This run uses the ASAP7 PDK with modified .lib files. The gates' delay, capacitance and power values were changed, so the results differ from those of the original ASAP7. The other PDK files (.lef, .gds, wire RC) are unchanged.

==> config.mk <==
export PLATFORM = asap7
export DESIGN_NAME = bullet_pool
export DESIGN_NICKNAME = d
export VERILOG_FILES = /design/src/rtl/bullet_pkg.sv /design/src/rtl/bullet_slot.sv /design/src/rtl/bullet_pool.sv
export SDC_FILE = /design/constraint.sdc
export NUM_CORES = 2
export LEC_CHECK = 0
export ABC_AREA = 1
export ABC_CLOCK_PERIOD_IN_PS = 450
export BUFFER_PORTS_ARGS = -buffer_cell BUFx2_ASAP7_75t_R
export CELL_PAD_IN_SITES_DETAIL_PLACEMENT = 0
export CELL_PAD_IN_SITES_GLOBAL_PLACEMENT = 1
export CORE_AREA = 1 1 44.8 45
export CORNER = TC
export DETAILED_ROUTE_END_ITERATION = 7
export DIE_AREA = 0 0 45.8 46
export GPL_TIMING_DRIVEN = 1
export PLACE_DENSITY_LB_ADDON = 0.1
export SYNTH_ARGS = -nofsm -noshare
export SYNTH_HDL_FRONTEND = slang
export SYNTH_SLANG_ARGS = --single-unit
export TC_NLDM_LIB_FILES = /design/modified/asap7sc7p5t_AO_RVT_TT_nldm_211120.lib /design/modified/asap7sc7p5t_INVBUF_RVT_TT_nldm_220122.lib /design/modified/asap7sc7p5t_OA_RVT_TT_nldm_211120.lib /design/modified/asap7sc7p5t_SIMPLE_RVT_TT_nldm_211120.lib /design/modified/asap7sc7p5t_SEQ_RVT_TT_nldm_220123.lib
==> constraint.sdc <==
# times in ps, capacitances in fF
create_clock -name clk -period 450 [get_ports clk]
set_input_delay 0 -clock clk [delete_from_list [all_inputs] [get_ports clk]]
set_output_delay 0 -clock clk [all_outputs]
set_load 10 [all_outputs]
==> src/rtl/bullet_pkg.sv <==
// Shared constants, slot record and helpers for the bullet pool.
package bullet_pkg;

  localparam logic [1:0] DIR_STILL = 2'b00;
  localparam logic [1:0] DIR_POS   = 2'b01;
  localparam logic [1:0] DIR_NEG   = 2'b10;

  localparam int unsigned REC_X_W = 8;
  localparam int unsigned REC_Y_W = 7;
  localparam int unsigned AGE_W   = 8;

  typedef struct packed {
    logic [REC_X_W-1:0] x;
    logic [REC_Y_W-1:0] y;
    logic [1:0]         dx;
    logic [1:0]         dy;
    logic [AGE_W-1:0]   age;
    logic               active;
  } slot_t;

  typedef enum logic [1:0] {
    SCAN_IDLE,
    SCAN_SCAN,
    SCAN_PRESENT
  } scan_state_e;

  function automatic int unsigned clog2(input int unsigned v);
    int unsigned r;
    r = 0;
    while ((32'd1 << r) < v) r++;
    return r;
  endfunction

endpackage

==> src/rtl/bullet_slot.sv <==
// One bullet record: spawn load, per-tick motion with retire, and kill.
module bullet_slot
  import bullet_pkg::*;
#(
  parameter int unsigned X_W      = REC_X_W,
  parameter int unsigned Y_W      = REC_Y_W,
  parameter int unsigned SCREEN_W = 160,
  parameter int unsigned SCREEN_H = 120,
  parameter int unsigned SPEED    = 2,
  parameter int unsigned LIFETIME = 60
) (
  input  logic           clk,
  input  logic           rst_n,
  input  logic           load_i,
  input  logic [X_W-1:0] ld_x_i,
  input  logic [Y_W-1:0] ld_y_i,
  input  logic [1:0]     ld_dx_i,
  input  logic [1:0]     ld_dy_i,
  input  logic           move_i,
  input  logic           kill_i,
  output logic           active_o,
  output logic           active_nxt_c,
  output logic [X_W-1:0] x_o,
  output logic [Y_W-1:0] y_o
);

  localparam int unsigned XW1 = X_W + 1;
  localparam int unsigned YW1 = Y_W + 1;
  localparam int unsigned AW1 = AGE_W + 1;

  slot_t          rec_q, rec_d;
  logic [XW1-1:0] nx_c;
  logic [YW1-1:0] ny_c;
  logic           out_c;
  logic           expire_c;

  // Load only targets a free slot; kill beats motion on a live slot.
  always_comb begin
    rec_d = rec_q;
    nx_c  = {1'b0, X_W'(rec_q.x)};
    ny_c  = {1'b0, Y_W'(rec_q.y)};
    if (rec_q.dx == DIR_POS)      nx_c = nx_c + XW1'(SPEED);
    else if (rec_q.dx == DIR_NEG) nx_c = nx_c - XW1'(SPEED);
    if (rec_q.dy == DIR_POS)      ny_c = ny_c + YW1'(SPEED);
    else if (rec_q.dy == DIR_NEG) ny_c = ny_c - YW1'(SPEED);
    out_c    = (nx_c >= XW1'(SCREEN_W)) || (ny_c >= YW1'(SCREEN_H));
    expire_c = (LIFETIME != 0) &&
               (({1'b0, rec_q.age} + AW1'(1)) == AW1'(LIFETIME));

    if (load_i) begin
      rec_d.x      = REC_X_W'(ld_x_i);
      rec_d.y      = REC_Y_W'(ld_y_i);
      rec_d.dx     = ld_dx_i;
      rec_d.dy     = ld_dy_i;
      rec_d.age    = '0;
      rec_d.active = 1'b1;
    end else if (rec_q.active) begin
      if (kill_i) begin
        rec_d.active = 1'b0;
      end else if (move_i) begin
        if (out_c || expire_c) begin
          rec_d.active = 1'b0;
        end else begin
          rec_d.x   = REC_X_W'(nx_c[X_W-1:0]);
          rec_d.y   = REC_Y_W'(ny_c[Y_W-1:0]);
          rec_d.age = rec_q.age + AGE_W'(1);
        end
      end
    end
    active_nxt_c = rec_d.active;
  end

  always_ff @(posedge clk or negedge rst_n) begin
    if (!rst_n) rec_q <= '0;
    else        rec_q <= rec_d;
  end

  assign active_o = rec_q.active;
  assign x_o      = X_W'(rec_q.x);
  assign y_o      = Y_W'(rec_q.y);

endmodule

==> src/rtl/bullet_pool.sv <==
// Bullet pool: fire edge detect, priority allocator, cooldown, plot scanner, live counter.
module bullet_pool
  import bullet_pkg::*;
#(
  parameter int unsigned NUM_BULLETS = 16,
  parameter int unsigned X_W         = REC_X_W,
  parameter int unsigned Y_W         = REC_Y_W,
  parameter int unsigned SCREEN_W    = 160,
  parameter int unsigned SCREEN_H    = 120,
  parameter int unsigned SPEED       = 2,
  parameter int unsigned LIFETIME    = 60,
  parameter int unsigned COOLDOWN    = 8,
  localparam int unsigned IDX_W      = clog2(NUM_BULLETS)
) (
  input  logic                   clk,
  input  logic                   reset,
  input  logic                   fire,
  input  logic [1:0]             direct_x,
  input  logic [1:0]             direct_y,
  input  logic [X_W-1:0]         ship_x,
  input  logic [Y_W-1:0]         ship_y,
  input  logic                   tick,
  input  logic                   kill_valid,
  input  logic [IDX_W-1:0]       kill_idx,
  output logic                   plot_valid,
  input  logic                   plot_ready,
  output logic [X_W-1:0]         plot_x,
  output logic [Y_W-1:0]         plot_y,
  output logic [IDX_W-1:0]       plot_idx,
  output logic [NUM_BULLETS-1:0] active_mask,
  output logic [IDX_W:0]         live_count,
  output logic                   fire_accepted,
  output logic                   pool_full,
  output logic                   tick_overrun
);

  localparam int unsigned CD_W  = clog2(COOLDOWN + 2);
  localparam int unsigned CNT_W = IDX_W + 1;

  logic                   fire_q1, fire_q2;
  logic [CD_W-1:0]        cd_q, cd_d;
  logic                   fa_q;
  logic                   rise_c, moving_c, accept_c, any_free_c;
  logic [IDX_W-1:0]       free_idx_c;
  logic [NUM_BULLETS-1:0] load_c, kill_c, act_nxt_c;
  logic [CNT_W-1:0]       cnt_q, cnt_c;
  logic                   full_q;
  logic [X_W-1:0]         slot_x [NUM_BULLETS];
  logic [Y_W-1:0]         slot_y [NUM_BULLETS];

  scan_state_e      state_q, state_d;
  logic [IDX_W-1:0] idx_q, idx_d;
  logic             pending_q, pending_d, overrun_q, overrun_d, move_c, last_c;
  logic             pv_q, pv_d;
  logic [X_W-1:0]   px_q, px_d;
  logic [Y_W-1:0]   py_q, py_d;
  logic [IDX_W-1:0] pidx_q, pidx_d;

  // Lowest-index free slot, taken from the mask before any same-cycle kill.
  always_comb begin
    any_free_c = 1'b0;
    free_idx_c = '0;
    for (int i = NUM_BULLETS - 1; i >= 0; i--) begin
      if (!active_mask[i]) begin
        any_free_c = 1'b1;
        free_idx_c = IDX_W'(i);
      end
    end
  end

  always_comb begin
    rise_c   = fire_q1 & ~fire_q2;
    moving_c = (direct_x == DIR_POS) || (direct_x == DIR_NEG) ||
               (direct_y == DIR_POS) || (direct_y == DIR_NEG);
    accept_c = rise_c && (cd_q == '0) && any_free_c && moving_c;
    cd_d     = cd_q;
    if (accept_c)          cd_d = CD_W'(COOLDOWN);
    else if (cd_q != '0)   cd_d = cd_q - CD_W'(1);
    load_c = '0;
    if (accept_c) load_c[free_idx_c] = 1'b1;
    kill_c = '0;
    if (kill_valid) kill_c[kill_idx] = 1'b1;
  end

  for (genvar g = 0; g < NUM_BULLETS; g++) begin : g_slot
    bullet_slot #(
      .X_W(X_W), .Y_W(Y_W), .SCREEN_W(SCREEN_W), .SCREEN_H(SCREEN_H),
      .SPEED(SPEED), .LIFETIME(LIFETIME)
    ) u_slot (
      .clk          (clk),
      .rst_n        (reset),
      .load_i       (load_c[g]),
      .ld_x_i       (ship_x),
      .ld_y_i       (ship_y),
      .ld_dx_i      (direct_x),
      .ld_dy_i      (direct_y),
      .move_i       (move_c),
      .kill_i       (kill_c[g]),
      .active_o     (active_mask[g]),
      .active_nxt_c (act_nxt_c[g]),
      .x_o          (slot_x[g]),
      .y_o          (slot_y[g])
    );
  end

  // Count the next mask so the registered count lines up with active_mask.
  always_comb begin
    cnt_c = '0;
    for (int i = 0; i < NUM_BULLETS; i++) cnt_c = cnt_c + CNT_W'(act_nxt_c[i]);
  end

  always_comb begin
    state_d   = state_q;
    idx_d     = idx_q;
    pending_d = pending_q;
    overrun_d = overrun_q;
    move_c    = 1'b0;
    pv_d      = pv_q;
    px_d      = px_q;
    py_d      = py_q;
    pidx_d    = pidx_q;
    last_c    = (idx_q == IDX_W'(NUM_BULLETS - 1));

    if (tick && (state_q != SCAN_IDLE)) begin
      if (pending_q) overrun_d = 1'b1;
      else           pending_d = 1'b1;
    end

    case (state_q)
      SCAN_IDLE: begin
        if (tick || pending_q) begin
          move_c    = 1'b1;
          idx_d     = '0;
          pending_d = pending_q && tick;
          state_d   = SCAN_SCAN;
        end
      end
      SCAN_SCAN: begin
        if (active_mask[idx_q]) begin
          pv_d    = 1'b1;
          px_d    = slot_x[idx_q];
          py_d    = slot_y[idx_q];
          pidx_d  = idx_q;
          state_d = SCAN_PRESENT;
        end else if (last_c) begin
          state_d = SCAN_IDLE;
        end else begin
          idx_d = idx_q + IDX_W'(1);
        end
      end
      SCAN_PRESENT: begin
        if (plot_ready) begin
          pv_d = 1'b0;
          if (last_c) begin
            state_d = SCAN_IDLE;
          end else begin
            idx_d   = idx_q + IDX_W'(1);
            state_d = SCAN_SCAN;
          end
        end
      end
      default: state_d = SCAN_IDLE;
    endcase
  end

  always_ff @(posedge clk or negedge reset) begin
    if (!reset) begin
      fire_q1   <= 1'b0;
      fire_q2   <= 1'b0;
      cd_q      <= '0;
      fa_q      <= 1'b0;
      cnt_q     <= '0;
      full_q    <= 1'b0;
      state_q   <= SCAN_IDLE;
      idx_q     <= '0;
      pending_q <= 1'b0;
      overrun_q <= 1'b0;
      pv_q      <= 1'b0;
      px_q      <= '0;
      py_q      <= '0;
      pidx_q    <= '0;
    end else begin
      fire_q1   <= fire;
      fire_q2   <= fire_q1;
      cd_q      <= cd_d;
      fa_q      <= accept_c;
      cnt_q     <= cnt_c;
      full_q    <= &act_nxt_c;
      state_q   <= state_d;
      idx_q     <= idx_d;
      pending_q <= pending_d;
      overrun_q <= overrun_d;
      pv_q      <= pv_d;
      px_q      <= px_d;
      py_q      <= py_d;
      pidx_q    <= pidx_d;
    end
  end

  assign plot_valid    = pv_q;
  assign plot_x        = px_q;
  assign plot_y        = py_q;
  assign plot_idx      = pidx_q;
  assign live_count    = cnt_q;
  assign fire_accepted = fa_q;
  assign pool_full     = full_q;
  assign tick_overrun  = overrun_q;

endmodule

==> asap7_excerpts/config.mk <==
# Some lines of asap7/config.mk
# The design's config.mk overrides what is set with ?=.
export DONT_USE_CELLS          = *x1p*_ASAP7* *xp*_ASAP7*
export DONT_USE_CELLS          += SDF* ICG*
export MIN_ROUTING_LAYER       ?= M2
export MIN_CLK_ROUTING_LAYER   ?= M4
export MAX_ROUTING_LAYER       ?= M7
==> asap7_excerpts/tech.lef <==
# Some lines of asap7/lef/asap7_tech_1x_201209.lef
LAYER M2
  TYPE ROUTING ;
  DIRECTION HORIZONTAL ;
  WIDTH 0.018 ;
  PITCH 0.045 0.036 ;
END M2
LAYER M3
  TYPE ROUTING ;
  DIRECTION VERTICAL ;
  PITCH 0.036 ;
  WIDTH 0.018 ;
END M3
LAYER M4
  TYPE ROUTING ;
  DIRECTION HORIZONTAL ;
  PITCH 0.048 ;
  WIDTH 0.024 ;
END M4
LAYER M5
  TYPE ROUTING ;
  DIRECTION VERTICAL ;
  PITCH 0.048 ;
  WIDTH 0.024 ;
END M5
LAYER M6
  TYPE ROUTING ;
  DIRECTION HORIZONTAL ;
  PITCH 0.064 ;
  WIDTH 0.032 ;
END M6
LAYER M7
  TYPE ROUTING ;
  DIRECTION VERTICAL ;
  PITCH 0.064 ;
  WIDTH 0.032 ;
  TYPE ROUTING ;
  DIRECTION VERTICAL ;
END M7
# Some lines of asap7/lef/asap7sc7p5t_28_R_1x_220121a.lef
SITE asap7sc7p5t
  CLASS CORE ;
  SIZE 0.054 BY 0.270 ;
END asap7sc7p5t
==> asap7_excerpts/setRC.tcl <==
# Some lines of asap7/setRC.tcl
# kohm/um and fF/um, for estimates until the routed wires are extracted.
set_layer_rc -layer M2 -resistance 4.62311E-02 -capacitance 1.84542E-01
set_layer_rc -layer M3 -resistance 3.63251E-02 -capacitance 1.53955E-01
set_layer_rc -layer M4 -resistance 2.03083E-02 -capacitance 1.89434E-01
set_layer_rc -layer M5 -resistance 1.93005E-02 -capacitance 1.71593E-01
set_layer_rc -layer M6 -resistance 1.18619E-02 -capacitance 1.76146E-01
set_layer_rc -layer M7 -resistance 1.25311E-02 -capacitance 1.47030E-01
set_wire_rc -signal -resistance 3.23151E-02 -capacitance 1.73323E-01
set_wire_rc -clock -resistance 5.13971E-02 -capacitance 1.44549E-01
==> asap7_excerpts/modified/cells.lib <==
/* Modified .lib (not the original ASAP7 values) */
/* An excerpt, not the whole library; the values are the modified ones that the flow read. Cells:
   for some kinds of gate, the type with the most instances after synthesis. Some cells of the worst
   setup path after synthesis are included. Some of that path's arcs have their delay table, with
   only the index points near the path's slews and loads. Of an arc's conditions, only those that
   set its delay on the path are kept. The other tables are samples, cut to their first index
   points. Units and nominal conditions, the same in each file, are given once. Everything else is
   left out. */
/* /design/modified/asap7sc7p5t_AO_RVT_TT_nldm_211120.lib (modified) */
library (asap7sc7p5t_AO_RVT_TT_nldm_211120) {
  delay_model : table_lookup;
  capacitive_load_unit (1,ff);
  leakage_power_unit : "1pW";
  time_unit : "1ps";
  voltage_unit : "1V";
  input_threshold_pct_fall : 50;
  input_threshold_pct_rise : 50;
  nom_voltage : 0.7;
  output_threshold_pct_fall : 50;
  output_threshold_pct_rise : 50;
  slew_lower_threshold_pct_fall : 10;
  slew_lower_threshold_pct_rise : 10;
  slew_upper_threshold_pct_fall : 90;
  slew_upper_threshold_pct_rise : 90;
  lu_table_template (delay_template_7x7_x1) {
    variable_1 : input_net_transition;
    variable_2 : total_output_net_capacitance;
  }
  cell (AO21x1_ASAP7_75t_R) {
    area : 0.08748;
    leakage_power () {
      value : 116.48;
    }
    pin (Y) {
      direction : output;
      function : "(A1 * A2) + (B)";
      timing () {
        related_pin : "A1";
        timing_sense : positive_unate;
        timing_type : combinational;
        cell_fall (delay_template_7x7_x1) {
          index_1 ("5, 10");
          index_2 ("0.72, 1.44");
          values ( \
            "13.004, 15.009", \
            "13.9712, 15.9787" \
          );
        }
      }
    }
    pin (A1) {
      direction : input;
      capacitance : 0.505983;
      rise_capacitance : 0.505983;
      fall_capacitance : 0.498206;
    }
    pin (A2) {
      direction : input;
      capacitance : 0.518718;
      rise_capacitance : 0.518718;
      fall_capacitance : 0.518345;
    }
    pin (B) {
      direction : input;
      capacitance : 0.519371;
      rise_capacitance : 0.513704;
      fall_capacitance : 0.519371;
    }
  }
}
/* /design/modified/asap7sc7p5t_INVBUF_RVT_TT_nldm_220122.lib (modified) */
library (asap7sc7p5t_INVBUF_RVT_TT_nldm_211120) {
  lu_table_template (delay_template_7x7_x1) {
    variable_1 : input_net_transition;
    variable_2 : total_output_net_capacitance;
  }
  cell (BUFx2_ASAP7_75t_R) {
    area : 0.0729;
    leakage_power () {
      value : 135.062;
    }
    pin (Y) {
      direction : output;
      function : "A";
    }
    pin (A) {
      direction : input;
      capacitance : 0.630449;
      rise_capacitance : 0.630449;
      fall_capacitance : 0.630391;
    }
  }
  cell (BUFx3_ASAP7_75t_R) {
    area : 0.08748;
    pin (Y) {
      direction : output;
      function : "A";
      timing () {
        related_pin : "A";
        timing_sense : positive_unate;
        timing_type : combinational;
        cell_rise (delay_template_7x7_x1) {
          index_1 ("10, 20, 40");
          index_2 ("2.88, 5.76, 11.52, 23.04");
          values ( \
            "13.6522, 16.6053, 22.1246, 32.8777", \
            "15.9394, 18.8727, 24.3328, 35.0898", \
            "19.6483, 22.6306, 28.1596, 38.9051" \
          );
        }
      }
    }
    pin (A) {
      direction : input;
      capacitance : 0.742916;
      rise_capacitance : 0.742916;
      fall_capacitance : 0.742888;
    }
  }
  cell (INVx1_ASAP7_75t_R) {
    area : 0.04374;
    leakage_power () {
      value : 51.6704;
    }
    pin (Y) {
      direction : output;
      function : "!A";
    }
    pin (A) {
      direction : input;
      capacitance : 0.706718;
      rise_capacitance : 0.706718;
      fall_capacitance : 0.706398;
    }
  }
  cell (INVx5_ASAP7_75t_R) {
    area : 0.10206;
    pin (Y) {
      direction : output;
      function : "!A";
      timing () {
        related_pin : "A";
        timing_sense : negative_unate;
        timing_type : combinational;
        cell_rise (delay_template_7x7_x1) {
          index_1 ("5, 10, 20");
          index_2 ("2.88, 5.76, 11.52");
          values ( \
            "3.28157, 4.56526, 7.08707", \
            "4.24593, 5.56216, 8.06447", \
            "5.61384, 7.36139, 10.0925" \
          );
        }
      }
    }
    pin (A) {
      direction : input;
      capacitance : 3.31454;
      rise_capacitance : 3.31392;
      fall_capacitance : 3.31454;
    }
  }
}
/* /design/modified/asap7sc7p5t_OA_RVT_TT_nldm_211120.lib (modified) */
library (asap7sc7p5t_OA_RVT_TT_nldm_211120) {
  lu_table_template (delay_template_7x7_x1) {
    variable_1 : input_net_transition;
    variable_2 : total_output_net_capacitance;
  }
  cell (OAI21x1_ASAP7_75t_R) {
    area : 0.11664;
    leakage_power () {
      value : 159.697;
    }
    pin (Y) {
      direction : output;
      function : "(!A1 * !A2) + (!B)";
      timing () {
        related_pin : "A2";
        timing_sense : negative_unate;
        timing_type : combinational;
        cell_fall (delay_template_7x7_x1) {
          index_1 ("5, 10, 20");
          index_2 ("0.72, 1.44, 2.88");
          values ( \
            "5.95328, 7.52055, 10.6173", \
            "6.86279, 8.44342, 11.5568", \
            "8.33932, 10.1236, 13.3893" \
          );
        }
      }
    }
    pin (A1) {
      direction : input;
      capacitance : 1.25701;
      rise_capacitance : 1.25701;
      fall_capacitance : 1.23967;
    }
    pin (A2) {
      direction : input;
      capacitance : 1.07632;
      rise_capacitance : 1.07632;
      fall_capacitance : 1.07624;
    }
    pin (B) {
      direction : input;
      capacitance : 1.41328;
      rise_capacitance : 1.41086;
      fall_capacitance : 1.41328;
    }
  }
}
/* /design/modified/asap7sc7p5t_SIMPLE_RVT_TT_nldm_211120.lib (modified) */
library (asap7sc7p5t_SIMPLE_RVT_TT_nldm_211120) {
  lu_table_template (delay_template_7x7_x1) {
    variable_1 : input_net_transition;
    variable_2 : total_output_net_capacitance;
  }
  power_lut_template (power_template_7x7_x1) {
    variable_1 : input_transition_time;
    variable_2 : total_output_net_capacitance;
  }
  cell (AND2x2_ASAP7_75t_R) {
    area : 0.08748;
    pin (Y) {
      direction : output;
      function : "(A * B)";
      timing () {
        related_pin : "A";
        timing_sense : positive_unate;
        timing_type : combinational;
        cell_fall (delay_template_7x7_x1) {
          index_1 ("5, 10");
          index_2 ("1.44, 2.88, 5.76");
          values ( \
            "15.5937, 18.0366, 22.1847", \
            "16.9455, 19.4639, 23.5523" \
          );
        }
      }
    }
    pin (A) {
      direction : input;
      capacitance : 0.608991;
      rise_capacitance : 0.608991;
      fall_capacitance : 0.59233;
    }
    pin (B) {
      direction : input;
      capacitance : 0.663166;
      rise_capacitance : 0.662791;
      fall_capacitance : 0.663166;
    }
  }
  cell (AND3x1_ASAP7_75t_R) {
    area : 0.08748;
    leakage_power () {
      value : 170.284;
    }
    pin (Y) {
      direction : output;
      function : "(A * B * C)";
    }
    pin (A) {
      direction : input;
      capacitance : 0.743091;
      rise_capacitance : 0.742269;
      fall_capacitance : 0.743091;
    }
    pin (B) {
      direction : input;
      capacitance : 0.696799;
      rise_capacitance : 0.696799;
      fall_capacitance : 0.681787;
    }
    pin (C) {
      direction : input;
      capacitance : 0.695885;
      rise_capacitance : 0.695885;
      fall_capacitance : 0.679489;
    }
  }
  cell (FAx1_ASAP7_75t_R) {
    area : 0.20412;
    leakage_power () {
      value : 231.286;
    }
    pin (CON) {
      direction : output;
      function : "(!A * !B) + (!A * !CI) + (!B * !CI)";
    }
    pin (SN) {
      direction : output;
      function : "(A * B * !CI) + (A * !B * CI) + (!A * B * CI) + (!A * !B * !CI)";
      timing () {
        related_pin : "CON";
        timing_sense : negative_unate;
        timing_type : combinational_rise;
        when : "(!A * !B * CI)";
        cell_rise (delay_template_7x7_x1) {
          index_1 ("10, 20, 40");
          index_2 ("0.72, 1.44");
          values ( \
            "6.65922, 8.86793", \
            "8.41281, 10.6512", \
            "11.0769, 13.9237" \
          );
        }
      }
    }
    pin (A) {
      direction : input;
      capacitance : 2.06446;
      rise_capacitance : 2.06032;
      fall_capacitance : 2.06446;
    }
    pin (B) {
      direction : input;
      capacitance : 2.25628;
      rise_capacitance : 2.25532;
      fall_capacitance : 2.25628;
    }
    pin (CI) {
      direction : input;
      capacitance : 1.68874;
      rise_capacitance : 1.6863;
      fall_capacitance : 1.68874;
    }
  }
  cell (NAND2x1_ASAP7_75t_R) {
    area : 0.08748;
    leakage_power () {
      value : 111.307;
    }
    pin (Y) {
      direction : output;
      function : "(!A) + (!B)";
      timing () {
        related_pin : "B";
        timing_sense : negative_unate;
        timing_type : combinational;
        cell_rise (delay_template_7x7_x1) {
          index_1 ("5, 10");
          index_2 ("0.72, 1.44");
          values ( \
            "4.71464, 6.43026", \
            "5.69072, 7.37442" \
          );
        }
      }
      internal_power () {
        related_pin : "B";
        rise_power (power_template_7x7_x1) {
          index_1 ("5, 10, 20");
          index_2 ("0.72, 1.44, 2.88");
          values ( \
            "0.321866, 0.334669, 0.345039", \
            "0.309203, 0.319235, 0.330838", \
            "0.296677, 0.30431, 0.315871" \
          );
        }
      }
    }
    pin (A) {
      direction : input;
      capacitance : 0.940674;
      rise_capacitance : 0.940674;
      fall_capacitance : 0.906272;
    }
    pin (B) {
      direction : input;
      capacitance : 0.940814;
      rise_capacitance : 0.939401;
      fall_capacitance : 0.940814;
    }
  }
  cell (NOR2x1_ASAP7_75t_R) {
    area : 0.08748;
    leakage_power () {
      value : 150.175;
    }
    pin (Y) {
      direction : output;
      function : "(!A * !B)";
      timing () {
        related_pin : "A";
        timing_sense : negative_unate;
        timing_type : combinational;
        cell_fall (delay_template_7x7_x1) {
          index_1 ("10, 20, 40");
          index_2 ("0.72, 1.44, 2.88");
          values ( \
            "7.0212, 8.67603, 11.8691", \
            "9.15287, 11.006, 14.2691", \
            "12.1332, 14.7332, 18.8036" \
          );
        }
      }
      internal_power () {
        related_pin : "B";
        rise_power (power_template_7x7_x1) {
          index_1 ("5, 10");
          index_2 ("0.72, 1.44, 2.88");
          values ( \
            "0.244047, 0.24883, 0.252266", \
            "0.23631, 0.243669, 0.245711" \
          );
        }
      }
    }
    pin (A) {
      direction : input;
      capacitance : 1.13154;
      rise_capacitance : 1.08903;
      fall_capacitance : 1.13154;
    }
    pin (B) {
      direction : input;
      capacitance : 1.14941;
      rise_capacitance : 1.14941;
      fall_capacitance : 1.14662;
    }
  }
  cell (OR3x1_ASAP7_75t_R) {
    area : 0.08748;
    leakage_power () {
      value : 183.743;
    }
    pin (Y) {
      direction : output;
      function : "(A) + (B) + (C)";
      timing () {
        related_pin : "A";
        timing_sense : positive_unate;
        timing_type : combinational;
        cell_fall (delay_template_7x7_x1) {
          index_1 ("10, 20, 40");
          index_2 ("0.72, 1.44, 2.88");
          values ( \
            "25.7142, 29.166, 34.8502", \
            "28.4697, 31.9132, 37.5904", \
            "33.723, 37.2444, 42.9829" \
          );
        }
      }
    }
    pin (A) {
      direction : input;
      capacitance : 0.709811;
      rise_capacitance : 0.709811;
      fall_capacitance : 0.707294;
    }
    pin (B) {
      direction : input;
      capacitance : 0.663674;
      rise_capacitance : 0.650092;
      fall_capacitance : 0.663674;
    }
    pin (C) {
      direction : input;
      capacitance : 0.664018;
      rise_capacitance : 0.649168;
      fall_capacitance : 0.664018;
    }
  }
  cell (TIEHIx1_ASAP7_75t_R) {
    area : 0.04374;
    leakage_power () {
      value : 0.929443;
    }
    pin (H) {
      direction : output;
      function : "1";
    }
  }
  cell (XOR2x2_ASAP7_75t_R) {
    area : 0.16038;
    leakage_power () {
      value : 325.441;
    }
    pin (Y) {
      direction : output;
      function : "(A * !B) + (!A * B)";
      timing () {
        related_pin : "A";
        timing_sense : positive_unate;
        timing_type : combinational;
        when : "!B";
        cell_rise (delay_template_7x7_x1) {
          index_1 ("5, 10, 20");
          index_2 ("1.44, 2.88");
          values ( \
            "12.0946, 14.1458", \
            "12.728, 14.7777", \
            "13.9024, 15.9426" \
          );
        }
      }
    }
    pin (A) {
      direction : input;
      capacitance : 0.801128;
      rise_capacitance : 0.730058;
      fall_capacitance : 0.801128;
    }
    pin (B) {
      direction : input;
      capacitance : 0.845667;
      rise_capacitance : 0.845667;
      fall_capacitance : 0.838973;
    }
  }
}
/* /design/modified/asap7sc7p5t_SEQ_RVT_TT_nldm_220123.lib (modified) */
library (asap7sc7p5t_SEQ_RVT_TT_nldm_220123) {
  lu_table_template (delay_template_7x7) {
    variable_1 : input_net_transition;
    variable_2 : total_output_net_capacitance;
  }
  power_lut_template (passive_power_template_7x1) {
    variable_1 : input_transition_time;
  }
  cell (DFFASRHQNx1_ASAP7_75t_R) {
    area : 0.37908;
    leakage_power () {
      value : 320.296;
    }
    pin (QN) {
      direction : output;
      function : "IQN";
      timing () {
        related_pin : "CLK";
        timing_sense : non_unate;
        timing_type : rising_edge;
        cell_rise (delay_template_7x7) {
          index_1 ("5, 10");
          index_2 ("2.88, 5.76");
          values ( \
            "53.3013, 64.8691", \
            "54.7189, 66.2875" \
          );
        }
      }
    }
    pin (CLK) {
      direction : input;
      capacitance : 0.407351;
      rise_capacitance : 0.407351;
      fall_capacitance : 0.405764;
      internal_power () {
        when : "(!D * !RESETN * !SETN * !QN)";
        rise_power (passive_power_template_7x1) {
          index_1 ("5, 10");
          values ( \
            "0.299056, 0.295801" \
          );
        }
      }
    }
    pin (D) {
      direction : input;
      capacitance : 0.494278;
      rise_capacitance : 0.494278;
      fall_capacitance : 0.491704;
    }
    pin (RESETN) {
      direction : input;
      capacitance : 0.651015;
      rise_capacitance : 0.651015;
      fall_capacitance : 0.648845;
    }
    pin (SETN) {
      direction : input;
      capacitance : 0.949916;
      rise_capacitance : 0.947971;
      fall_capacitance : 0.949916;
    }
    ff (IQN,IQNN) {
      clear : "!SETN";
      clocked_on : "CLK";
      next_state : "!D";
      preset : "!RESETN";
    }
  }
}
Results with the modified .lib:
# [Word level (Yosys, flattened, before mapping)]
# Cells that the tools add are included.
[op_classes] bitwise_logic=3 addsub=113 n_eq_ne=124 magnitude_cmp=38 reduce_logical=104 n_mux=323
[op_table] op="$mux W15" n=80
[op_table] op="$mux W9" n=80
[op_table] op="$mux W8" n=66
[op_table] op="$add A8 B1 Y9 const B" n=16
[op_table] op="$add A8 B2 Y9 const B" n=16
[op_table] op="$eq A9 B6 Y1 const B" n=16
[op_table] op="$ge A9 B8 Y1 const B" n=16
[op_table] op="$sub A8 B2 Y9 const B" n=16
[op_table] op="$add A7 B2 Y8 const B" n=16
[op_table] op="$add A8 B1 Y8 const B" n=16
[op_table] op="$ge A8 B7 Y1 const B" n=16
[op_table] op="$sub A7 B2 Y8 const B" n=16
[op_table] op="$mux W4" n=22
[op_table] op="$ne A2 B2 Y1 const B" n=36
[op_table] op="$eq A2 B1 Y1 const B" n=35
[op_table] op="$eq A2 B2 Y1 const B" n=35
[op_table] op="$reduce_bool A2 Y1" n=35
[op_table] op="$reduce_and A4 Y1" n=17
[op_table] op="$mux W1" n=59
[op_table] op="$add A5 B1 Y5" n=11
[op_table] op="$logic_or A1 B1 Y1" n=36
[op_table] op="$bmux W8 S4" n=1
[op_table] op="$mux W16" n=2
[op_table] op="$bmux W7 S4" n=1
[op_table] op="29 further kinds" n=45
[totals] in_bits=29 word_cells=815 reg_bits=489

# [Depth between registers and ports, before layout]
[depth] depth_word=37 depth_mapped=28 ltp_nobuf=28

# [Modules after synthesis]
# A second synthesis with hierarchy kept.
[unflattened] cells_unflattened=5827 area_unflattened_um2=720.135
[by_module_without_submodules] module="bullet_slot (g_slot[0].u_slot ...)" n_inst=15 seq_area_each_um2=10.614 cells_per_inst=321 area_per_inst_um2=40.270
[by_module_without_submodules] module="bullet_pool" n_inst=1 seq_area_each_um2=15.542 cells_per_inst=684 area_per_inst_um2=75.335
[by_module_without_submodules] module="bullet_slot (g_slot[9].u_slot)" n_inst=1 seq_area_each_um2=10.614 cells_per_inst=328 area_per_inst_um2=40.751

# [Least setup slack after synthesis]
# OpenSTA, ideal clock, no wires.
[synth_timing] path_kind="register to register" start="register g_slot[15].u_slot.rec_q, in the netlist g_slot[15].u_slot.active_o" end="register cnt_q[3] (netlist: live_count[3])" slack_ps=4.1 path_stages_with_launch=26 arrival_time_ps=430.8 t_required_ps=434.9 n_path_buf=3 setup_ps=15.1 cell_sequence="DFFASRHQNx1 NOR2x1 OR3x1 AOI21x1 OAI21x1 AO21x1 BUFx6f INVx5 BUFx4f NAND3x1 INVx1 BUFx3 AO21x1 FAx1 INVx1 FAx1 INVx1 FAx1 INVx1 FAx1 NOR2x1 FAx1 INVx1 AND2x2 NAND2x1 OA21x2"
[synth_via] word_cells_on_any_way=72 cone_classes="add/sub: 15; order compare: 2; mux: 52; reduce/logical: 3"
[synth_rtl] element="from (decl)" line="bullet_slot.sv:31" text="slot_t rec_q, rec_d;"
[synth_rtl] element="from (signal assigned)" line="bullet_slot.sv:75" text="else rec_q <= rec_d;"
[synth_rtl] element="$mux W4 (16 in series)" line="bullet_pool.sv:64" text="if (!active_mask[i]) begin"
[synth_rtl] element="$lt A4 B5 Y1 (implied by the code) / $ge A4 B1 Y1 (equally long branches)" line="bullet_pool.sv:80" text="if (accept_c) load_c[free_idx_c] = 1'b1;"
[synth_rtl] element="$logic_and A1 B1 Y1 (implied by the code)" line="bullet_pool.sv:80"
[synth_rtl] element="$mux W1 (implied by the code)" line="bullet_pool.sv:80"
[synth_rtl] element="$demux W1 S4" line="bullet_pool.sv:80"
[synth_rtl] element="$mux W16 (*)" line="bullet_pool.sv:80"
[synth_rtl] element="$mux W9 (*)" line="bullet_slot.sv:50" text="if (load_i) begin"
[synth_rtl] element="via g_slot[7].u_slot.active_nxt_c" line="bullet_slot.sv:22" text="output logic active_nxt_c,"
[synth_rtl] element="$add A5 B1 Y5 (*) (9 in series)" line="bullet_pool.sv:109" text="for (int i = 0; i < NUM_BULLETS; i++) cnt_c = cnt_c + CNT_W'(act_nxt_c[i]);"
[synth_rtl] element="via cnt_c[3]" line="bullet_pool.sv:46" text="logic [CNT_W-1:0] cnt_q, cnt_c;"
[synth_rtl] element="to (signal assigned)" line="bullet_pool.sv:187" text="cnt_q <= cnt_c;"
[synth_rtl] element="to (decl)" line="bullet_pool.sv:46"
# Mark *: on every way through the listed nets, which the timed path passes. The rest lies on a longest branch. The select of a mux whose other input is x is not followed.
# A chain may end at the register's enable or synchronous reset.

# [Worst setup path in the final report]
[layout_timing] start="register g_slot[7].u_slot.rec_q, in the netlist g_slot[7].u_slot.x_o[1]" end="register cnt_q[3] (netlist: live_count[3])"
[layout_via] elab_chain_len=20 word_cells_on_any_way=21 cone_classes="add/sub: 11; order compare: 1; mux: 7; reduce/logical: 2"
[layout_lines] element="from (decl)" line="bullet_slot.sv:31"
[layout_lines] element="from (signal assigned)" line="bullet_slot.sv:75"
[layout_lines] element="$sub A8 B2 Y9" line="bullet_slot.sv:43" text="else if (rec_q.dx == DIR_NEG) nx_c = nx_c - XW1'(SPEED);"
[layout_lines] element="$mux W9" line="bullet_slot.sv:43"
[layout_lines] element="$mux W9 (*)" line="bullet_slot.sv:42" text="if (rec_q.dx == DIR_POS) nx_c = nx_c + XW1'(SPEED);"
[layout_lines] element="$ge A9 B8 Y1 (*)" line="bullet_slot.sv:46" text="out_c = (nx_c >= XW1'(SCREEN_W)) || (ny_c >= YW1'(SCREEN_H));"
[layout_lines] element="$logic_or A1 B1 Y1 (*)" line="bullet_slot.sv:46"
[layout_lines] element="$logic_or A1 B1 Y1 (*)" line="bullet_slot.sv:61" text="if (out_c || expire_c) begin"
[layout_lines] element="$mux W1 (*)" line="bullet_slot.sv:61"
[layout_lines] element="$mux W9 (*)" line="bullet_slot.sv:60" text="end else if (move_i) begin"
[layout_lines] element="$mux W1 (*)" line="bullet_slot.sv:58" text="if (kill_i) begin"
[layout_lines] element="$mux W9 (*)" line="bullet_slot.sv:57" text="end else if (rec_q.active) begin"
[layout_lines] element="$mux W9 (*)" line="bullet_slot.sv:50"
[layout_lines] element="via g_slot[7].u_slot.active_nxt_c" line="bullet_slot.sv:22"
[layout_lines] element="$add A5 B1 Y5 (*) (9 in series)" line="bullet_pool.sv:109"
[layout_lines] element="via cnt_c[3]" line="bullet_pool.sv:46"
# Marked as above.

# [The excerpt's cells in the synthesized netlist]
[synth_cells_by_type] cell="NAND2x1" n=1050 total_area_um2=91.854
[synth_cells_by_type] cell="INVx1" n=769 total_area_um2=33.636
[synth_cells_by_type] cell="NOR2x1" n=515 total_area_um2=45.052
[synth_cells_by_type] cell="DFFASRHQNx1" n=488 total_area_um2=184.991
[synth_cells_by_type] cell="AO21x1" n=332 total_area_um2=29.043
[synth_cells_by_type] cell="XOR2x2" n=210 total_area_um2=33.680
[synth_cells_by_type] cell="OAI21x1" n=139 total_area_um2=16.213
[synth_cells_by_type] cell="BUFx2" n=117 total_area_um2=8.529
[synth_cells_by_type] cell="AND3x1" n=82 total_area_um2=7.173
[synth_cells_by_type] cell="AND2x2" n=70 total_area_um2=6.124
[synth_cells_by_type] cell="OR3x1" n=39 total_area_um2=3.412
[synth_cells_by_type] cell="BUFx3" n=37 total_area_um2=3.237
[synth_cells_by_type] cell="FAx1" n=10 total_area_um2=2.041
[synth_cells_by_type] cell="INVx5" n=1 total_area_um2=0.102
[synth_cells_by_type] cell="TIEHIx1" n=1 total_area_um2=0.044
[synth_cells_by_type] cell="other types (32)" n=933 total_area_um2=125.942
[synth_cells_by_type] cell="total" n=4793 total_area_um2=591.073

# [Worst setup path after synthesis, arc by arc]
# OpenSTA, ideal clock, no wires.
[synth_path_start] path_kind="register to register" launch_clock_arrival_ps=0.0
[synth_arcs] cell="DFFASRHQNx1" pins="CLK->QN" edges="rise->rise" in_slew_ps=0.0 load_cap_fF=3.64 cell_delay_ps=55.0
[synth_arcs] cell="NOR2x1" pins="B->Y" edges="rise->fall" in_slew_ps=37.5 load_cap_fF=1.45 cell_delay_ps=12.7
[synth_arcs] cell="OR3x1" pins="A->Y" edges="fall->fall" in_slew_ps=13.7 load_cap_fF=0.88 cell_delay_ps=27.5
[synth_arcs] cell="AOI21x1" pins="A2->Y" edges="fall->rise" in_slew_ps=12.8 load_cap_fF=1.08 cell_delay_ps=9.1
[synth_arcs] cell="OAI21x1" pins="A2->Y" edges="rise->fall" in_slew_ps=11.4 load_cap_fF=0.50 cell_delay_ps=6.6
[synth_arcs] cell="AO21x1" pins="A1->Y" edges="fall->fall" in_slew_ps=9.1 load_cap_fF=1.42 cell_delay_ps=15.7
[synth_arcs] cell="BUFx6f" pins="A->Y" edges="fall->fall" in_slew_ps=9.5 load_cap_fF=14.73 cell_delay_ps=17.8
[synth_arcs] cell="INVx5" pins="A->Y" edges="fall->rise" in_slew_ps=15.0 load_cap_fF=3.16 cell_delay_ps=5.1
[synth_arcs] cell="BUFx4f" pins="A->Y" edges="rise->rise" in_slew_ps=5.5 load_cap_fF=9.20 cell_delay_ps=16.4
[synth_arcs] cell="NAND3x1" pins="B->Y" edges="rise->fall" in_slew_ps=16.9 load_cap_fF=5.13 cell_delay_ps=13.4
[synth_arcs] cell="INVx1" pins="A->Y" edges="fall->rise" in_slew_ps=21.4 load_cap_fF=3.35 cell_delay_ps=12.7
[synth_arcs] cell="BUFx3" pins="A->Y" edges="rise->rise" in_slew_ps=18.0 load_cap_fF=8.69 cell_delay_ps=21.2
[synth_arcs] cell="(+5 left out)"
[synth_arcs] cell="FAx1" pins="CON->SN" edges="rise->fall" in_slew_ps=35.9 load_cap_fF=0.71 cell_delay_ps=8.8
[synth_arcs] cell="INVx1" pins="A->Y" edges="fall->rise" in_slew_ps=13.2 load_cap_fF=2.26 cell_delay_ps=8.7
[synth_arcs] cell="FAx1" pins="B->CON" edges="rise->fall" in_slew_ps=12.4 load_cap_fF=2.26 cell_delay_ps=13.8
[synth_arcs] cell="FAx1" pins="CON->SN" edges="fall->rise" in_slew_ps=21.0 load_cap_fF=0.71 cell_delay_ps=8.5
[synth_arcs] cell="INVx1" pins="A->Y" edges="rise->fall" in_slew_ps=18.3 load_cap_fF=1.69 cell_delay_ps=7.4
[synth_arcs] cell="FAx1" pins="CI->SN" edges="fall->rise" in_slew_ps=8.4 load_cap_fF=1.93 cell_delay_ps=29.1
[synth_arcs] cell="NOR2x1" pins="A->Y" edges="rise->fall" in_slew_ps=33.7 load_cap_fF=2.06 cell_delay_ps=15.2
[synth_arcs] cell="FAx1" pins="A->CON" edges="fall->rise" in_slew_ps=16.4 load_cap_fF=0.71 cell_delay_ps=11.6
[synth_arcs] cell="INVx1" pins="A->Y" edges="rise->fall" in_slew_ps=18.4 load_cap_fF=2.11 cell_delay_ps=8.2
[synth_arcs] cell="AND2x2" pins="A->Y" edges="fall->fall" in_slew_ps=9.8 load_cap_fF=1.60 cell_delay_ps=17.2
[synth_arcs] cell="NAND2x1" pins="B->Y" edges="fall->rise" in_slew_ps=8.2 load_cap_fF=0.65 cell_delay_ps=5.2
[synth_arcs] cell="OA21x2" pins="B->Y" edges="rise->rise" in_slew_ps=7.2 load_cap_fF=0.49 cell_delay_ps=14.9
[synth_capture] arrival_time_ps=430.8 t_required_ps=434.9 slack_ps=4.1

Results with the modified .lib:
==> results.rst <==
.. list-table::
   :header-rows: 1

   * - Metric
     - Value
   * - Outcome
     - finished clean
   * - Most prevalent standard cell on the critical path
     - NAND2x1_ASAP7_75t_R
   * - Total negative setup slack
     - 0 ps
   * - HPWL reported at the end of detailed placement
     - between 10 and 15 mm
   * - Kind of end point of the critical path
     - flip-flop
   * - Critical-path cell with the highest stage delay
     - DFFASRHQNx1_ASAP7_75t_R
   * - Clock sink total
     - 488
   * - Required time of the critical path
     - 502 ps
   * - Io pins
     - 73
   * - Synth cell types
     - 47
   * - CP peak stage delay
     - between 60 and 70 ps
   * - Worst Hold Endpoint
     - g_slot[6].u_slot.y_o[6]
   * - Die footprint
     - between 2000 and 2500 sq um
   * - Amount of wire on M3 after detailed routing
     - about 9.5 mm
   * - Number of setup violations in the final report
     - 0
   * - Max capacitance violation total
     - 0
   * - Initial Util
     - just over 30%
   * - CTS Buf Count
     - 30
   * - Pre-CTS worst setup slack
     - between 10 and 15 ps
   * - TritonCTS clock tree
     - built
   * - Core footprint
     - between 1500 and 2000 sq um
   * - R2R setup slack
     - between 10 and 15 ps
   * - Clock root buffer
     - BUFx16f_ASAP7_75t_R
   * - Type of origin of the critical path
     - flip-flop
   * - Die span in y
     - roughly 46 microns
   * - Data arrival at the endpoint of the critical path
     - ~490 ps
   * - Time the final worst path needs with I/O delays and setup
     - 440 ps
   * - Power per cell area
     - slightly below 10000 nW/um^2
   * - Mean routed wirelength per cell
     - 3.13 microns
   * - Detailed Route WL
     - between 15 and 20 mm
   * - Unrepaired setup endpoints after global routing
     - true
   * - IO Port Bufs
     - 72
   * - Nets
     - 5540
   * - Startpoint of the worst register-to-register path
     - g_slot[7].u_slot.x_o[1]
   * - Worst-case reg-to-reg path depth
     - 26
   * - Worst setup skew after layout
     - roughly 12 ps
   * - Endpoint of the lowest-slack register-to-register path
     - live_count[3]
   * - Post-Syn Instances
     - approximately 4800
   * - Sum of routed wire segments on M2
     - between 7 and 8 mm
   * - Startpoint of the lowest-slack hold path
     - ship_y[6]
   * - Final count of pins violating max slew
     - 0
   * - Max VDD drop
     - ~4300 uV
   * - Total cell area at the placement stage
     - around 630 sq um
   * - Std-Cell Rows
     - 162
   * - Final Hold Violating Endpoints
     - 0
   * - Hold/Removal Path Class
     - in -> reg
   * - #FFs+latches synth
     - between 400 and 500
   * - Final Instance Area
     - about 660 sq um
   * - Worst-case headroom to the max-slew limit
     - 25.4%
   * - Share of the clock period used by the worst path
     - 97.8%
   * - Total inserted antenna cells
     - 0
   * - Total global-route track usage
     - 10.3%
   * - Iteration-0 DRC count of the detailed router
     - 678
   * - Post-synth design cell area
     - roughly 590 sq um
   * - Worst setup slack after layout
     - just over 10 ps
   * - P&R area growth vs syn
     - 10.9%
   * - CP max FO
     - 4
   * - Async S/R FF share, synth
     - 100%
   * - Via count of the first global-routing pass
     - 37500
   * - Class of the most critical setup path
     - reg -> reg
   * - Hold Path Stages
     - 9
   * - GP Congestion
     - 0.579
   * - Longest Clk Path Bufs
     - 3
   * - Leading cell type in the layout, fill and taps excluded
     - NAND2x1_ASAP7_75t_R
   * - Transition at the pin with the smallest max-transition slack
     - roughly 240 ps
   * - Cell count after placement
     - 5702
   * - Number of vias per cell
     - around 7.4
   * - Number of remaining DRC errors
     - 0
   * - Fraction of final layout cells sized beyond drive strength 1
     - 16.5%
   * - Number of buffer and inverter stages on the critical path
     - 5
   * - F_max
     - 2.27 GHz
   * - 1st-pass router iterations
     - 4
   * - Most frequent cells in the layout
     - NAND2x1_ASAP7_75t_R (1049), INVx1_ASAP7_75t_R (769), NOR2x1_ASAP7_75t_R (515), DFFASRHQNx1_ASAP7_75t_R (488), TIEHIx1_ASAP7_75t_R (488)
   * - Top metal layer carrying routed signals
     - M5
   * - Latest clock arrival within the worst-skew pair
     - 74 ps
   * - Final Util
     - between 30% and 40%
   * - Amount of wire on M4 after detailed routing
     - about 920 microns
   * - Post-route worst hold slack
     - approximately 11 ps
   * - Standby leakage power
     - 634 nW
   * - Number of levels the H-tree was split into
     - 1
   * - Die Width
     - about 46 microns
   * - Pin count of the biggest net entering global routing
     - 110
   * - Remaining global-route overflow
     - 0
   * - Via count
     - around 44000
   * - Clock transition at the registers of the reported paths
     - 21 ps
   * - Worst path top cell family by delay
     - adder cells
   * - Non-filler cells in the finished layout
     - between 5000 and 6000
   * - Sequential cell area fraction in the yosys report
     - between 30% and 40%
   * - Antenna Nets Post-Route
     - 0
   * - Avg Inst Size Synth
     - 0.123 sq um
   * - Synth warnings
     - 1
   * - Wire length of the first global-routing pass
     - around 26 mm
   * - Total Power Consumption
     - 6.50 mW
   * - Most instantiated flip-flop cell in the synthesis netlist
     - DFFASRHQNx1_ASAP7_75t_R
[synth_stat cells (5+ instances only)]
cell type | count | area share (%)
DFFASRHQNx1_ASAP7_75t_R | 488 | 31
AO22x1_ASAP7_75t_R | 17 | 0.38
OAI22x1_ASAP7_75t_R | 11 | 0.27
INVx2_ASAP7_75t_R | 18 | 0.18
OR4x1_ASAP7_75t_R | 5 | 0.086
OA21x2_ASAP7_75t_R | 105 | 1.8
NOR2x1_ASAP7_75t_R | 515 | 7.6
AOI21x1_ASAP7_75t_R | 223 | 4.4
AND2x2_ASAP7_75t_R | 70 | 1.0
NOR3x1_ASAP7_75t_R | 26 | 0.71
AO32x1_ASAP7_75t_R | 16 | 0.32
BUFx2_ASAP7_75t_R | 117 | 1.4
BUFx3_ASAP7_75t_R | 37 | 0.55
AND3x1_ASAP7_75t_R | 82 | 1.2
OR3x1_ASAP7_75t_R | 39 | 0.58
XNOR2x2_ASAP7_75t_R | 23 | 0.62
OR2x2_ASAP7_75t_R | 8 | 0.12
AOI211x1_ASAP7_75t_R | 8 | 0.24
OA211x2_ASAP7_75t_R | 17 | 0.34
AO221x1_ASAP7_75t_R | 51 | 1.3
INVx1_ASAP7_75t_R | 769 | 5.7
AOI22x1_ASAP7_75t_R | 55 | 1.4
FAx1_ASAP7_75t_R | 10 | 0.35
AO21x1_ASAP7_75t_R | 332 | 4.9
OAI21x1_ASAP7_75t_R | 139 | 2.7
NAND2x2_ASAP7_75t_R | 21 | 0.52
NAND3x1_ASAP7_75t_R | 272 | 7.4
AND4x1_ASAP7_75t_R | 18 | 0.31
NAND2x1_ASAP7_75t_R | 1050 | 16
XOR2x2_ASAP7_75t_R | 210 | 5.7
BUFx6f_ASAP7_75t_R | 12 | 0.30
[kinds of logic (layout without fill, tap and decap cells)]
group                    count (synthesis)  after routing  synth area share [%]
AO/OA/AOI/OAI                          980            980                  18.2
XOR/XNOR                               234            234                  6.35
adder cells (fa/ha/maj)                 10             10                 0.345
buffers and inverters                  962           1205                  8.33
flip-flops                             488            488                  31.3
other                                    1            488               0.00740
AND/OR/NAND/NOR                       2118           2118                  35.5
[worst max-delay path by stage]
stage	startpoint	end	slack [ps]	cells after the start
after floorplan	g_slot[15].u_slot.active_o	live_count[3]	4	25
after global placement	g_slot[3].u_slot.x_o[1]	live_count[3]	14	25
after detailed placement	g_slot[3].u_slot.x_o[1]	live_count[3]	13	25
after CTS	g_slot[1].u_slot.rec_q[9]	live_count[3]	1	26
after global routing	g_slot[9].u_slot.x_o[2]	live_count[3]	-12	24
final	g_slot[7].u_slot.x_o[1]	live_count[3]	10	26
[report_power, final]
group,internal (mW),switching [mW]
clock network,0.905,0.507
registers,1.48,0.267
logic,1.42,1.93
total,3.80,2.70
[layer usage]
| metal | track usage, % | vias up |
|---|---|---|
| M7 | 0 | - |
| M6 | 0 | 0 |
| M5 | 1.08 | 0 |
| M4 | 1.35 | 134 |
| M3 | 22.3 | 1504 |
| M2 | 24.9 | 26200 |
| M1 | - | 16000 |
[state kept, by name, summed over array words and instances, names as in the netlist]
name and count:
cd_q 4, fire_accepted 1, fire_q1 1, fire_q2 1, g_slot.u_slot.active_o 16, g_slot.u_slot.rec_q 192, g_slot.u_slot.x_o 128, g_slot.u_slot.y_o 112
idx_q 4, live_count 5, pending_q 1, plot_idx 4, plot_valid 1, plot_x 8, plot_y 7, state_q 2
tick_overrun 1
[worst reg2reg max path: stages, from the launching register on]
cell,delay [ps]
DFFASRHQNx1_ASAP7_75t_R,63
NAND2x1_ASAP7_75t_R,15
INVx1_ASAP7_75t_R,8
NAND2x1_ASAP7_75t_R,7
NOR2x1_ASAP7_75t_R,10
NAND2x1_ASAP7_75t_R,8
NOR2x1_ASAP7_75t_R,13
NOR2x1_ASAP7_75t_R,10
NOR2x1_ASAP7_75t_R,7
XOR2x2_ASAP7_75t_R,15
NAND2x1_ASAP7_75t_R,7
NAND2x1_ASAP7_75t_R,9
AO21x1_ASAP7_75t_R,18
AO21x2_ASAP7_75t_R,22
FAx1_ASAP7_75t_R,31
INVx1_ASAP7_75t_R,9
FAx1_ASAP7_75t_R,26
INVx1_ASAP7_75t_R,8
FAx1_ASAP7_75t_R,26
INVx1_ASAP7_75t_R,9
FAx1_ASAP7_75t_R,32
NOR2x1_ASAP7_75t_R,15
FAx1_ASAP7_75t_R,12
INVx1_ASAP7_75t_R,9
AND2x2_ASAP7_75t_R,18
NAND2x1_ASAP7_75t_R,6
OA21x2_ASAP7_75t_R,15
[repair_timing]
action,in CTS,in global routing
endpoints found under the hold margin,702,0
endpoints found under the setup margin,0,2
hold buffers,163,0
setup buffers,0,8
gates resized for setup,0,5
[final cells by class]
type / count / area [sq um]
clock inverter: 9 / 0.758
tap: 406 / 11.8
fill: 9717 / 1260
tie: 488 / 21.3
inverter: 791 / 35.0
multi-input combinational: 3342 / 357
clock buffer: 45 / 15.1
timing repair buffer: 360 / 29.4
sequential: 488 / 185
No activity file was read; power rests on OpenSTA's default activity.
